**src/rtl/jstk_poll_sched.sv**
```systemverilog
// jstk_poll_sched: shares one 40-bit SPI master between two joysticks.
// Each poll tick runs START, WAIT, LATCH (or timeout), then GAP, and players alternate.
module jstk_poll_sched #(
    parameter int POLL_DIV = 500000,
    parameter int TIMEOUT  = 4096,
    parameter int GAP      = 750
) (
    input  logic        clk50M,
    input  logic        rst_n,
    input  logic        enable,
    input  logic [1:0]  led0,
    input  logic [1:0]  led1,
    output logic        spi_start,
    output logic [39:0] spi_tx,
    output logic        cs_sel,
    input  logic        spi_done,
    input  logic [39:0] spi_rx,
    output logic [9:0]  x0,
    output logic [9:0]  y0,
    output logic [9:0]  x1,
    output logic [9:0]  y1,
    output logic [2:0]  btn0,
    output logic [2:0]  btn1,
    output logic        valid0,
    output logic        valid1,
    output logic        err0,
    output logic        err1
);

    localparam int DW = $clog2(POLL_DIV);
    localparam int TW = $clog2(TIMEOUT);
    localparam int GW = $clog2(GAP + 1);

    localparam logic [DW-1:0] DIV_LAST = DW'(POLL_DIV - 1);
    localparam logic [TW-1:0] TMO_LAST = TW'(TIMEOUT - 1);
    localparam logic [GW-1:0] GAP_LAST = GW'(GAP - 1);

    typedef enum logic [2:0] {
        S_IDLE,
        S_START,
        S_WAIT,
        S_LATCH,
        S_GAP
    } state_t;

    state_t        r_state;
    state_t        w_next;

    logic [DW-1:0] r_div;
    logic          r_pending;
    logic [TW-1:0] r_tmo;
    logic [GW-1:0] r_gap;

    logic          r_cs;
    logic [39:0]   r_tx;
    logic [39:0]   r_rx;

    logic [9:0]    r_x0;
    logic [9:0]    r_y0;
    logic [9:0]    r_x1;
    logic [9:0]    r_y1;
    logic [2:0]    r_btn0;
    logic [2:0]    r_btn1;
    logic          r_valid0;
    logic          r_valid1;
    logic          r_err0;
    logic          r_err1;

    logic          w_tick;
    logic          w_leave_idle;
    logic          w_timeout;
    logic          w_gap_end;
    logic          w_capture;
    logic [1:0]    w_led;
    logic [9:0]    w_x;
    logic [9:0]    w_y;
    logic [2:0]    w_btn;
    logic          w_unused;

    assign w_tick    = (r_div == DIV_LAST);
    assign w_capture = (r_state == S_WAIT) && spi_done;
    assign w_led     = r_cs ? led1 : led0;

    assign w_x   = {r_rx[25:24], r_rx[39:32]};
    assign w_y   = {r_rx[9:8], r_rx[23:16]};
    assign w_btn = r_rx[2:0];

    // Padding bits of the joystick reply carry nothing we use.
    assign w_unused = ^{r_rx[31:26], r_rx[15:10], r_rx[7:3]};

    always_comb begin
        w_next       = r_state;
        w_leave_idle = 1'b0;
        w_timeout    = 1'b0;
        w_gap_end    = 1'b0;
        case (r_state)
            S_IDLE: begin
                if (r_pending && enable) begin
                    w_next       = S_START;
                    w_leave_idle = 1'b1;
                end
            end
            S_START: begin
                w_next = S_WAIT;
            end
            S_WAIT: begin
                // A done landing on the last allowed cycle still counts.
                if (spi_done) begin
                    w_next = S_LATCH;
                end else if (r_tmo == TMO_LAST) begin
                    w_next    = S_GAP;
                    w_timeout = 1'b1;
                end
            end
            S_LATCH: begin
                w_next = S_GAP;
            end
            S_GAP: begin
                if (r_gap == GAP_LAST) begin
                    w_next    = S_IDLE;
                    w_gap_end = 1'b1;
                end
            end
            default: begin
                w_next = S_IDLE;
            end
        endcase
    end

    always_ff @(posedge clk50M or negedge rst_n) begin
        if (!rst_n) begin
            r_state <= S_IDLE;
        end else begin
            r_state <= w_next;
        end
    end

    always_ff @(posedge clk50M or negedge rst_n) begin
        if (!rst_n) begin
            r_div     <= '0;
            r_pending <= 1'b0;
        end else begin
            r_div <= w_tick ? '0 : r_div + 1'b1;
            if (w_leave_idle) begin
                r_pending <= 1'b0;
            end else if (w_tick) begin
                r_pending <= 1'b1;
            end
        end
    end

    // Counts from the START cycle, so WAIT lasts TIMEOUT-1 cycles at most.
    always_ff @(posedge clk50M or negedge rst_n) begin
        if (!rst_n) begin
            r_tmo <= '0;
            r_gap <= '0;
        end else begin
            r_tmo <= (w_next == S_WAIT) ? r_tmo + 1'b1 : '0;
            if ((r_state == S_GAP) && !w_gap_end) begin
                r_gap <= r_gap + 1'b1;
            end else begin
                r_gap <= '0;
            end
        end
    end

    always_ff @(posedge clk50M or negedge rst_n) begin
        if (!rst_n) begin
            r_cs <= 1'b0;
            r_tx <= '0;
            r_rx <= '0;
        end else begin
            if (w_leave_idle) begin
                r_tx <= {6'b100000, w_led, 32'h0};
            end
            if (w_gap_end) begin
                r_cs <= ~r_cs;
            end
            if (w_capture) begin
                r_rx <= spi_rx;
            end
        end
    end

    always_ff @(posedge clk50M or negedge rst_n) begin
        if (!rst_n) begin
            r_x0     <= '0;
            r_y0     <= '0;
            r_x1     <= '0;
            r_y1     <= '0;
            r_btn0   <= '0;
            r_btn1   <= '0;
            r_valid0 <= 1'b0;
            r_valid1 <= 1'b0;
        end else begin
            r_valid0 <= (r_state == S_LATCH) && !r_cs;
            r_valid1 <= (r_state == S_LATCH) && r_cs;
            if (r_state == S_LATCH) begin
                if (r_cs) begin
                    r_x1   <= w_x;
                    r_y1   <= w_y;
                    r_btn1 <= w_btn;
                end else begin
                    r_x0   <= w_x;
                    r_y0   <= w_y;
                    r_btn0 <= w_btn;
                end
            end
        end
    end

    always_ff @(posedge clk50M or negedge rst_n) begin
        if (!rst_n) begin
            r_err0 <= 1'b0;
            r_err1 <= 1'b0;
        end else if (w_timeout) begin
            if (r_cs) begin
                r_err1 <= 1'b1;
            end else begin
                r_err0 <= 1'b1;
            end
        end
    end

    assign spi_start = (r_state == S_START);
    assign spi_tx    = r_tx;
    assign cs_sel    = r_cs;
    assign x0        = r_x0;
    assign y0        = r_y0;
    assign x1        = r_x1;
    assign y1        = r_y1;
    assign btn0      = r_btn0;
    assign btn1      = r_btn1;
    assign valid0    = r_valid0;
    assign valid1    = r_valid1;
    assign err0      = r_err0;
    assign err1      = r_err1;

endmodule

```
**config.mk**
```make
export PLATFORM = ihp-sg13g2
export DESIGN_NAME = jstk_poll_sched
export DESIGN_NICKNAME = d
export VERILOG_FILES = /design/src/rtl/jstk_poll_sched.sv
export SDC_FILE = /design/constraint.sdc
export NUM_CORES = 1
export LEC_CHECK = 0
export BUFFER_PORTS_ARGS = -buffer_cell sg13g2_buf_2
export CAP_MARGIN = 5
export CELL_PAD_IN_SITES_DETAIL_PLACEMENT = 2
export CELL_PAD_IN_SITES_GLOBAL_PLACEMENT = 2
export CORE_AREA = 20 20 177 180
export DETAILED_ROUTE_END_ITERATION = 8
export DIE_AREA = 0 0 197 200
export PLACE_DENSITY_LB_ADDON = 0.1
export SYNTH_ARGS = -nofsm -noshare
export SYNTH_HDL_FRONTEND = slang
export SYNTH_SLANG_ARGS = --single-unit
```
**constraint.sdc**
```tcl
create_clock -name clk50M -period 2.58 [get_ports clk50M]
set_clock_uncertainty 0.05 [all_clocks]
set_input_delay 0.129 -clock clk50M [delete_from_list [all_inputs] [get_ports clk50M]]
set_output_delay 0.129 -clock clk50M [all_outputs]
set_load 0.02 [all_outputs]
```
==> Yosys cells after proc, flatten, opt, wreduce, memory -nomap -nowiden <==
Cells that the tools add are included.
Widths: inputs -> output; s select.
{ "word_totals": {"register_bits": 139, "output_inout_bits": 92, "elab_cells": 61} }
{ "classes": {"addsub": 3, "n_eq_ne": 8, "n_mux": 18, "bitwise_logic": 1, "reduce_logical": 13} }
{ "ops": {"columns": ["operator", "count"], "rows": [
  ["$add 19x1->19 const B", 1],
  ["$eq 19x19->1 const B", 1],
  ["$mux 19", 1],
  ["$pmux 3 s5", 1],
  ["$add 12x1->12 const B", 1],
  ["$eq 12x12->1 const B", 1],
  ["$mux 12", 1],
  ["$mux 3", 4],
  ["$add 10x1->10 const B", 1],
  ["$eq 10x10->1 const B", 1],
  ["$mux 10", 1],
  ["$eq 3x2->1 const B", 3],
  ["$mux 1", 9],
  ["$reduce_and 2->1", 4],
  ["$logic_and 1x1->1", 5],
  ["$eq 3x1->1 const B", 1],
  ["$eq 3x3->1 const B", 1],
  ["$logic_not 3->1", 1],
  ["$logic_not 1->1", 2],
  ["$mux 2", 1],
  ["$reduce_bool 2->1", 1],
  ["$not 1->1", 1]
]} }

==> Logic depth before layout (Yosys ltp) <==
Gate-level depths: netlist of run 1.
{ "depth": {"ltp_word": 6, "mapped_depth": 6, "depth_no_buf": 4} }

==> Least setup slack after synthesis of run 1 <==
OpenSTA, ideal clock, no wires.
{ "synth_timing": {"kind": "reg2reg", "startpoint": "register r_cs (netlist: cs_sel)", "endpoint": "register r_btn1[1] (netlist: btn1[1])", "setup_ns": 0.122, "arrival_ns": 0.857, "path_slack_ns": 1.551, "path_stages_with_launch": 6, "path_buffers": 3, "path_cell_list": "dfrbpq_1 > buf_2 > and3_1 > buf_2 > buf_8 > mux2_1"} }
{ "synth_between": {"elab_chain_cells": 1} }
{ "synth_lines": {"columns": ["element", "line_no", "rtl"], "rows": [
  ["from (decl)", "54", "logic r_cs;"],
  ["from (signal assigned)", "177", "r_cs <= ~r_cs;"],
  ["$reduce_and 2->1 (no source line)", null, null],
  ["to (signal assigned)", "202", "r_btn1 <= w_btn;"],
  ["to (decl)", "63", "logic [2:0] r_btn1;"]
]} }
No other way between the ends.
A chain may end at the register's enable or synchronous reset.

==> Worst setup path in the final report of run 1 <==
{ "layout_timing": {"startpoint": "register r_state[1]", "endpoint": "register r_x0[1] (netlist: x0[1])"} }
{ "layout_between": {"elab_chain_cells": 2} }
{ "layout_lines": {"columns": ["element", "line_no", "rtl"], "rows": [
  ["from (decl)", "46", "state_t r_state;"],
  ["from (signal assigned)", "134", "r_state <= w_next;"],
  ["$eq 3x2->1", "198", "if (r_state == S_LATCH) begin"],
  ["$reduce_and 2->1 (no source line)", null, null],
  ["to (signal assigned)", "204", "r_x0 <= w_x;"],
  ["to (decl)", "58", "logic [9:0] r_x0;"]
]} }
No other way between the ends.

==> flow_summary.ini, run 1 <==
[run_status]
outcome = finished, violations left
violations = fanout limit

[floorplan]
pin_count = 140
die_w_um = 197
fp-row-count = 41
die-height_um = 200
fp.coreArea_um2 = 24300
start_util = 0.396
dieArea_um2 = 39400
nWellTaps = 0

[timing]
timing.final.crit_share = 0.610
drv_fanout = 1
rsz0062_at_grt = no
max-slew-margin-rel = 0.772
worst-slew-pin-transition_ns = 0.571
fin_crit_ns = 1.57
hold_viol = 0
maxSlewViolCount = 0
finalSetupTns_ns = 0
setup_viol = 0
max_freq_mhz = 636

[layout]
diodes = 0
regArea_um2 = 5980
nets = 654
area_growth_pct = 28.4
n_fill_cell = 1397
drive_gt1_frac = 0.238
post-route-util = 0.509
multi_input_area_um2 = 3070

[power]
cellPowerDensity_nw_per_um2 = 543
clock_power_share = 0.383
swShare = 0.197
p_leak_nw = 829
p_switching_mw = 1.32
p_comb_frac = 0.122
power_mw = 6.70
p_int_mw = 5.38
vdd_drop_max_mv = 12.6
pwr-share-seq = 0.496

[detailed_routing]
drc = 0
avgViaCountPerCell = 5.75
routed_wl_mm = 19.7
drt_iter0_drc = 120
route.vias.total = 3505
first_pass_iters = 4
wl_per_cell_um = 32.3
ant_nets = 0

[flow_run]
drv_cap = 0

[synthesis]
synthXorXnorAreaFrac = 0.0513
yosys.area_share.simple = 0.125
syn_area_um2 = 9610
ys_types = 32
ys_warn_count = 1
synth_comb_area_leader = multiplexers
synth_compound_gate_area_share = 0.0123
ys.flop_type = dfrbpq_1
synth_seq_cells = 122
syn_inst = 426
muxShareOfSynthArea = 0.130
synth_area_per_cell_um2 = 22.6
seq_area_frac_synth = 0.622

[grt]
grt_pass1_vias = 3989
grt_antenna_before_repair = 0
gr-usage-metal4 = 0
metal2_usage = 0.176
busiest_layer = Metal2
grt_use_metal3 = 0.104
grt_start_max_net_pins = 17
overflow = 0
grt_usage = 0.0678
grt_pass1_wl_mm = 29.9

[setup_path]
arrival_ns = 1.77
worstPathCellList = nor2b_2, nand2_1, nor2_2, buf_1, buf_1, mux2_1
critical_path.most_common_cell = buf_1
cp-start-kind = flop
slowest_delay_ns = 0.28
worstSetupEndpointType = flop
critPathMaxFanout = 8
critical_path.slowest_cell = buf_1
crit_required_ns = 2.77
path_class = reg2reg

[cts]
htreeDepth = 5
clock_path_buffers = 3
insertion_delay_ns = 0.37
cts_resized = 0
clk_pin_slew_worst_paths_ns = 0.03
cts_root_buffer = buf_8
numCtsBuffers = 49
cts_tree = built
cts_sinks = 122

[hold_path]
hold_class = in2reg

[placement]
hpwlAfterDp_mm = 14.0
place.gp.congestion = 0.544
portBuffers = 85
## cells in the mapped netlist (7+ instances only)
cell type / n / share of area
dfrbpq_1: 122 / 0.62
mux2_1: 69 / 0.13
buf_1: 38 / 0.029
nor2_1: 38 / 0.029
xnor2_1: 22 / 0.033
nand2_1: 18 / 0.014
nand3_1: 13 / 0.012
xor2_1: 12 / 0.018
inv_1: 10 / 0.0057
a21oi_1: 7 / 0.0066
buf_8: 7 / 0.017
nand4_1: 7 / 0.0079
## critical path: cells and delay by family (launching register included)
family        cells  cell delay (ns)
buf+inv           2             0.53
flops             1             0.21
mux               1             0.23
simple gates      3             0.42
## through the flow
stage	area, um^2	hold WS [ns]	setup WS [ns]	instances
floorplan	9870	0.176	1.55	462
global placement	10400	0.226	1.05	529
detailed placement	10400	0.228	1.02	529
CTS	12300	0.00242	1.02	610
global route	12300	0.0199	0.928	610
finish	12300	0.0103	1.01	610
## final timing paths
check	startpoint	slack (ns)	end	depth (start not counted)
setup / recovery	r_state[1]	1.01	x0[1]	6
hold / removal	led0[1]	0.01	spi_tx[33]	4
setup reg to reg	r_state[1]	1.01	x0[1]	6
hold reg to reg	err0	0.23	err0	1
max in group asynchronous	rst_n	1.38	r_tmo[9]	5
min in group asynchronous	rst_n	0.31	r_div[9]	2
## state kept, by name (all words and copies together), names as in the netlist
name and flops:
err0 1, btn0 3, y0 10, r_rx 23, valid0 1, r_pending 1
cs_sel 1, y1 10, r_state 3, r_gap 10, valid1 1, btn1 3
err1 1, r_tmo 12, spi_tx 3, x1 10, x0 10, r_div 19
## logic make-up after synthesis
group / after synthesis
flops: 122
other cells: 1
mux: 69
simple gates: 126
xor+xnor: 34
compound gates: 13
buf+inv: 61
## area by class of cell
| cell class | count | share of cell area |
|---|---|---|
| repair buffers | 144 | 0.116 |
| flip-flops and latches | 122 | 0.484 |
| tie cells | 37 | 0.0218 |
| multi-input cells | 242 | 0.248 |
| clock buffers | 49 | 0.122 |
| inverters | 10 | 0.00441 |
| clock inverters | 6 | 0.00265 |
## layer usage
metal	routed length, um	vias up
Metal2	11200	1649
Metal4	47	0
Metal1	-	1846
Metal3	8450	10
Metal5	0	-
## timing repair
action	4_1_cts	5_1_grt
setup buffers	0	0
hold buffers	26	0
hold endpoints to repair	29	0
## power by group through the flow
stage	logic (mW)	registers (mW)	clock network, mW
finish	0.817	3.32	2.56
global route	0.885	3.36	2.70
CTS	0.828	3.32	2.60
detailed placement	0.785	3.33	0
global placement	0.765	3.32	0
floorplan	0.432	3.38	0
## layout by cell type, fill, tap and decap left out, drive strengths merged
cell type,instances
buf,167
dfrbpq,122
mux2,69
nor2,40
tielo,37
dlygate4sd3,26
xnor2,22
nand2,18
inv,16
nand3,13
xor2,12
nor4,10
nand4,7
a21oi,7
nand2b,6
o21ai,6
nor3,6
or2,5
nand3b,4
and4,4
nor2b,4
and3,3
or3,3
and2,2
or4,1
(Power assumes the default switching activity.)
==> run 2, diff against run 1 <==
--- a/config.mk
+++ b/config.mk
@@ -9,9 +9,9 @@
 export CAP_MARGIN = 5
 export CELL_PAD_IN_SITES_DETAIL_PLACEMENT = 2
 export CELL_PAD_IN_SITES_GLOBAL_PLACEMENT = 2
-export CORE_AREA = 20 20 177 180
+export CORE_AREA = 20 20 183 186
 export DETAILED_ROUTE_END_ITERATION = 8
-export DIE_AREA = 0 0 197 200
+export DIE_AREA = 0 0 203 206
 export PLACE_DENSITY_LB_ADDON = 0.1
 export SYNTH_ARGS = -nofsm -noshare
 export SYNTH_HDL_FRONTEND = slang
==> constraint.sdc (replaced) <==
create_clock -name clk50M -period 1.6 [get_ports clk50M]
set_clock_uncertainty 0.05 [all_clocks]
set_input_delay 0.08 -clock clk50M [delete_from_list [all_inputs] [get_ports clk50M]]
set_output_delay 0.08 -clock clk50M [all_outputs]
set_load 0.02 [all_outputs]
==> run 2 against run 1 <==
Compared with the run above:
- wire length down 1.6%
- combinational power is 60% higher
- largest cell class unchanged
- flip-flop and latch count stayed put
- first-iteration DRC count down 18%
- die area grew 6.1%
- critical path type unchanged
- clock power is 62% higher
- setup slack got worse by 0.71 ns
- the run still ends with fanout limit unresolved
- critical endpoint is now r_rx[36]
- sequential power is 61% higher
==> flow_summary.ini, run 2 (synthesis gave the netlist of run 1 again) <==
[placement]
dp.cells = 534
place.gp.congestion = 0.540
hpwlAfterDp_mm = 14.1
place_ws_ns = 0.272
portBuffers = 85

[setup_path]
worstPathCellList = nand2b_1, nor2_2, and2_1, buf_2, mux2_1
critPathMaxFanout = 8
worstSetupEndpointType = flop
arrival_ns = 1.50
path_class = reg2reg
crit_required_ns = 1.79
critPathBufInv = 1
slowest_delay_ns = 0.24
crit_family = simple AND/OR/NAND/NOR gates
cp-start-kind = flop
critical_path.slowest_cell = and2_1

[timing]
worst-slew-pin-transition_ns = 0.262
setup_ws_ns = 0.295
hold_viol = 0
finalSetupTns_ns = 0
maxSlewViolCount = 0
drv_fanout = 1
rsz0062_at_grt = no
fin_crit_ns = 1.30
hold_slack_ns = 0.0299
setup_viol = 0
max-slew-margin-rel = 0.895
max_freq_mhz = 766
timing.final.crit_share = 0.815

[power]
cellPowerDensity_nw_per_um2 = 869
pwr-share-seq = 0.495
clock_power_share = 0.384
p_comb_frac = 0.121
p_int_mw = 8.68
swShare = 0.195
p_leak_nw = 964
p_switching_mw = 2.10
vdd_drop_max_mv = 7.44

[cts]
cts_tree = built
clk_pin_slew_worst_paths_ns = 0.02
insertion_delay_ns = 0.37
clock_path_buffers = 3
postCtsSetupRepairBufs = 0
cts_root_buffer = buf_8
cts_sinks = 122
htreeDepth = 5
numCtsBuffers = 49

[layout]
fin_cells = 617
post-route-util = 0.469
nets = 661
regArea_um2 = 5980
mostFrequentLayoutCell = dfrbpq_1
drive_gt1_frac = 0.238
largest_reg_flops = 23
reg_top3 = r_rx x23, r_div x19, r_tmo x12
layout_common_cells = dfrbpq_1 (122), buf_2 (88), mux2_1 (69)
area_growth_pct = 29.1
top_register = r_rx
n_fill_cell = 1568
multi_input_area_um2 = 3070
diodes = 0

[run_status]
violations = fanout limit
outcome = finished, violations left

[grt]
grt_pass1_wl_mm = 30.0
grt_start_max_net_pins = 17
overflow = 0
grt_pass1_vias = 4062
grt_usage = 0.0637
grt_antenna_before_repair = 0

[floorplan]
pin_count = 140
dieArea_um2 = 41800
fp.coreArea_um2 = 26400
die-height_um = 206
die_w_um = 203
nWellTaps = 0
fp-row-count = 43
start_util = 0.363

[hold_path]
hold_class = in2async

[detailed_routing]
first_pass_iters = 4
wl_per_cell_um = 31.4
avgViaCountPerCell = 5.67
route.vias.total = 3496
drt_iter0_drc = 98
drc = 0
ant_nets = 0
routed_wl_mm = 19.4

[flow_run]
drv_cap = 0
-- run 2: cell types whose count changed in the layout (fill, tap and decap cells not counted) --
cell / previous run / this run
buf_1: 32 / 35
buf_2: 86 / 88
dlygate4sd3_1: 26 / 28
-- run 2: final timing paths --
path,from,end,slack (ns),cells after the start
hold / removal,rst_n,r_div[18],0.03,2
setup reg to reg,r_state[0],r_rx[36],0.30,5
max in group asynchronous,rst_n,y1[5],1.04,3
setup / recovery,r_state[0],r_rx[36],0.30,5
min in group clk50M,enable,r_pending,0.07,5
hold reg to reg,err1,err1,0.24,1
-- run 2: repair_timing --
action,CTS,global route
hold endpoints to repair,29,0
hold buffers,28,0
resized for setup,0,0
-- run 2: area by class of cell --
class | count | share of cell area
multi-input cells | 242 | 0.247
inverters | 10 | 0.00439
clock buffers | 49 | 0.121
repair buffers | 151 | 0.122
tie cells | 37 | 0.0216
flip-flops and latches | 122 | 0.482
clock inverters | 6 | 0.00263
-- run 2: power groups by stage --
stage               Clock (mW)  Sequential (mW)  Combinational (mW)
finish                    4.14             5.34                1.31
CTS                       4.19             5.35                1.33
global placement             0             5.34                1.24
global route              4.35             5.41                1.43
detailed placement           0             5.37                1.28
floorplan                    0             5.46               0.697
-- run 2: per-layer routing --
metal,vias up,wire (um),global-route usage
Metal1,1859,-,-
Metal5,-,0,0
Metal3,15,8830,0.105
Metal4,0,79,0
Metal2,1622,10500,0.156
-- run 2: per-stage QoR --
step | power [mW] | instance area, um^2
detailed placement | 6.65 | 10400
global placement | 6.59 | 10400
finish | 10.8 | 12400
CTS | 10.9 | 12400
global route | 11.2 | 12400
floorplan | 6.15 | 9870
==> run 3, diff against run 2 <==
--- a/config.mk
+++ b/config.mk
@@ -9,9 +9,9 @@
 export CAP_MARGIN = 5
 export CELL_PAD_IN_SITES_DETAIL_PLACEMENT = 2
 export CELL_PAD_IN_SITES_GLOBAL_PLACEMENT = 2
-export CORE_AREA = 20 20 183 186
+export CORE_AREA = 20 20 190 193
 export DETAILED_ROUTE_END_ITERATION = 8
-export DIE_AREA = 0 0 203 206
+export DIE_AREA = 0 0 210 213
 export PLACE_DENSITY_LB_ADDON = 0.1
 export SYNTH_ARGS = -nofsm -noshare
 export SYNTH_HDL_FRONTEND = slang
==> constraint.sdc (replaced) <==
create_clock -name clk50M -period 1.1 [get_ports clk50M]
set_clock_uncertainty 0.05 [all_clocks]
set_input_delay 0.055 -clock clk50M [delete_from_list [all_inputs] [get_ports clk50M]]
set_output_delay 0.055 -clock clk50M [all_outputs]
set_load 0.02 [all_outputs]
==> run 3 against run 2 <==
Compared with the run above:
- clock power rose by 44%
- largest cell class unchanged
- total power rose by 47%
- non-clock buffer count rose by 62
- critical path depth did not move
- the flow still finishes with violations (fanout limit)
==> flow_summary.ini, run 3 (synthesis gave the netlist of run 1 again) <==
[flow_run]
drv_cap = 0

[layout]
reg_top3 = r_rx x23, r_div x19, r_tmo x12
largest_reg_flops = 23
drive_gt1_frac = 0.302
layout_common_cells = dfrbpq_1 (113), buf_2 (103), mux2_1 (69)
diodes = 0
top_register = r_rx
mostFrequentLayoutCell = dfrbpq_1
nets = 723
area_growth_pct = 38.8

[setup_path]
cp-start-kind = flop
r2r_slack_ns = 0.04
reg2reg_depth = 5
critPathMaxFanout = 3
crit_path_end = r_div[18]
arrival_ns = 1.23
path_class = reg2reg
crit_required_ns = 1.27
critPathLaunch = r_div[6]
rr_endpoint = r_div[18]
r2r_start = r_div[6]
worstSetupEndpointType = flop

[run_status]
outcome = finished, violations left
violations = fanout limit

[detailed_routing]
drt_iter0_drc = 89
drc = 0
wl_per_cell_um = 29.9
wl_metal2_mm = 11.5
ant_nets = 0
first_pass_iters = 4
metal3_wirelength_mm = 8.76
wl_metal4_um = 9
routed_wl_mm = 20.3
avgViaCountPerCell = 5.50
route.vias.total = 3733

[cts]
cts_sinks = 122
insertion_delay_ns = 0.37
clk_pin_slew_worst_paths_ns = 0.02
cts_tree = built
htreeDepth = 5
clock_path_buffers = 3
numCtsBuffers = 49
cts_root_buffer = buf_8

[hold_path]
hold_class = in2reg
worstHoldPathCells = 3

[timing]
setup_viol = 0
hold_viol = 0
setup_ws_ns = 0.0420
worst-slew-pin-transition_ns = 0.239
max_freq_mhz = 945
drv_fanout = 1
finalSetupTns_ns = 0
fin_crit_ns = 1.06
rsz0062_at_grt = yes
maxSlewViolCount = 0
timing.final.crit_share = 0.962
max-slew-margin-rel = 0.904
hold_slack_ns = 0.190

[grt]
grt_usage = 0.0625
overflow = 0
grt_antenna_before_repair = 0
grt_pass1_vias = 4316
grt_start_max_net_pins = 17
grt_pass1_wl_mm = 31.3

[placement]
place.gp.congestion = 0.564
hpwlAfterDp_mm = 14.8
portBuffers = 85
place_ws_ns = -0.00731

[power]
p_leak_nw = 1070
vdd_drop_max_mv = 27.9
cellPowerDensity_nw_per_um2 = 1190
power_mw = 15.9

[floorplan]
die-height_um = 213
fp-row-count = 45
dieArea_um2 = 44700
die_w_um = 210
start_util = 0.333
fp.coreArea_um2 = 28800
nWellTaps = 0
pin_count = 140
## run 3: cell count changes in the layout (fill, tap and decap cells not counted), sizes merged
cell         before  now
dlygate4sd3      28   30
buf             172  232
## run 3: report_power, final
part,internal [mW],switching [mW],total (mW)
registers,7.34,0.395,7.74
clock network,4.32,1.66,5.98
logic,1.20,0.980,2.18
## run 3: stage by stage
step	instances	area, um^2	util
after floorplan	462	9870	-
final	679	13300	0.463
after global placement	574	11000	0.383
after detailed placement	575	11000	0.383
after CTS	665	13100	0.456
after global routing	679	13300	0.463
## run 3: final cells by class
cell class                 count  area, um^2
clock inverter                 6        32.7
tie                           37         269
timing repair buffer         213        2360
fill                        1737       15500
inverter                      10        54.4
sequential                   122        5990
multi-input combinational    242        3120
clock buffer                  49        1500
## run 3: timing repair
item | CTS | global route
setup buffers | 5 | 14
pin swaps | 2 | 14
hold buffers | 30 | 0
gates cloned | 0 | 0
endpoints found under the setup margin | 12 | 59
resized for setup | 3 | 26
hold endpoints to repair | 31 | 0
## run 3: how the worst min path moves through the flow
stage	startpoint	end	slack, ns
after global routing	spi_rx[17]	r_rx[17]	0.15
after CTS	spi_rx[17]	r_rx[17]	0.17
after floorplan	rst_n	btn0[0]	0.10
final	spi_rx[8]	r_rx[8]	0.19
after global placement	spi_rx[17]	r_rx[17]	0.20
after detailed placement	spi_rx[17]	r_rx[17]	0.20
## run 3: routing by layer
layer,share of wire,global-route usage
Metal2,0.57,0.158
Metal3,0.43,0.0991
Metal4,0.00044,0
Metal5,0,0
## run 3: critical path: stages, from the launching register on
cell and delay [ns]:
dfrbpq_2 0.20, buf_8 0.08, nand4_1 0.16, nor4_2 0.20, nor2_1 0.10, nor4_2 0.14
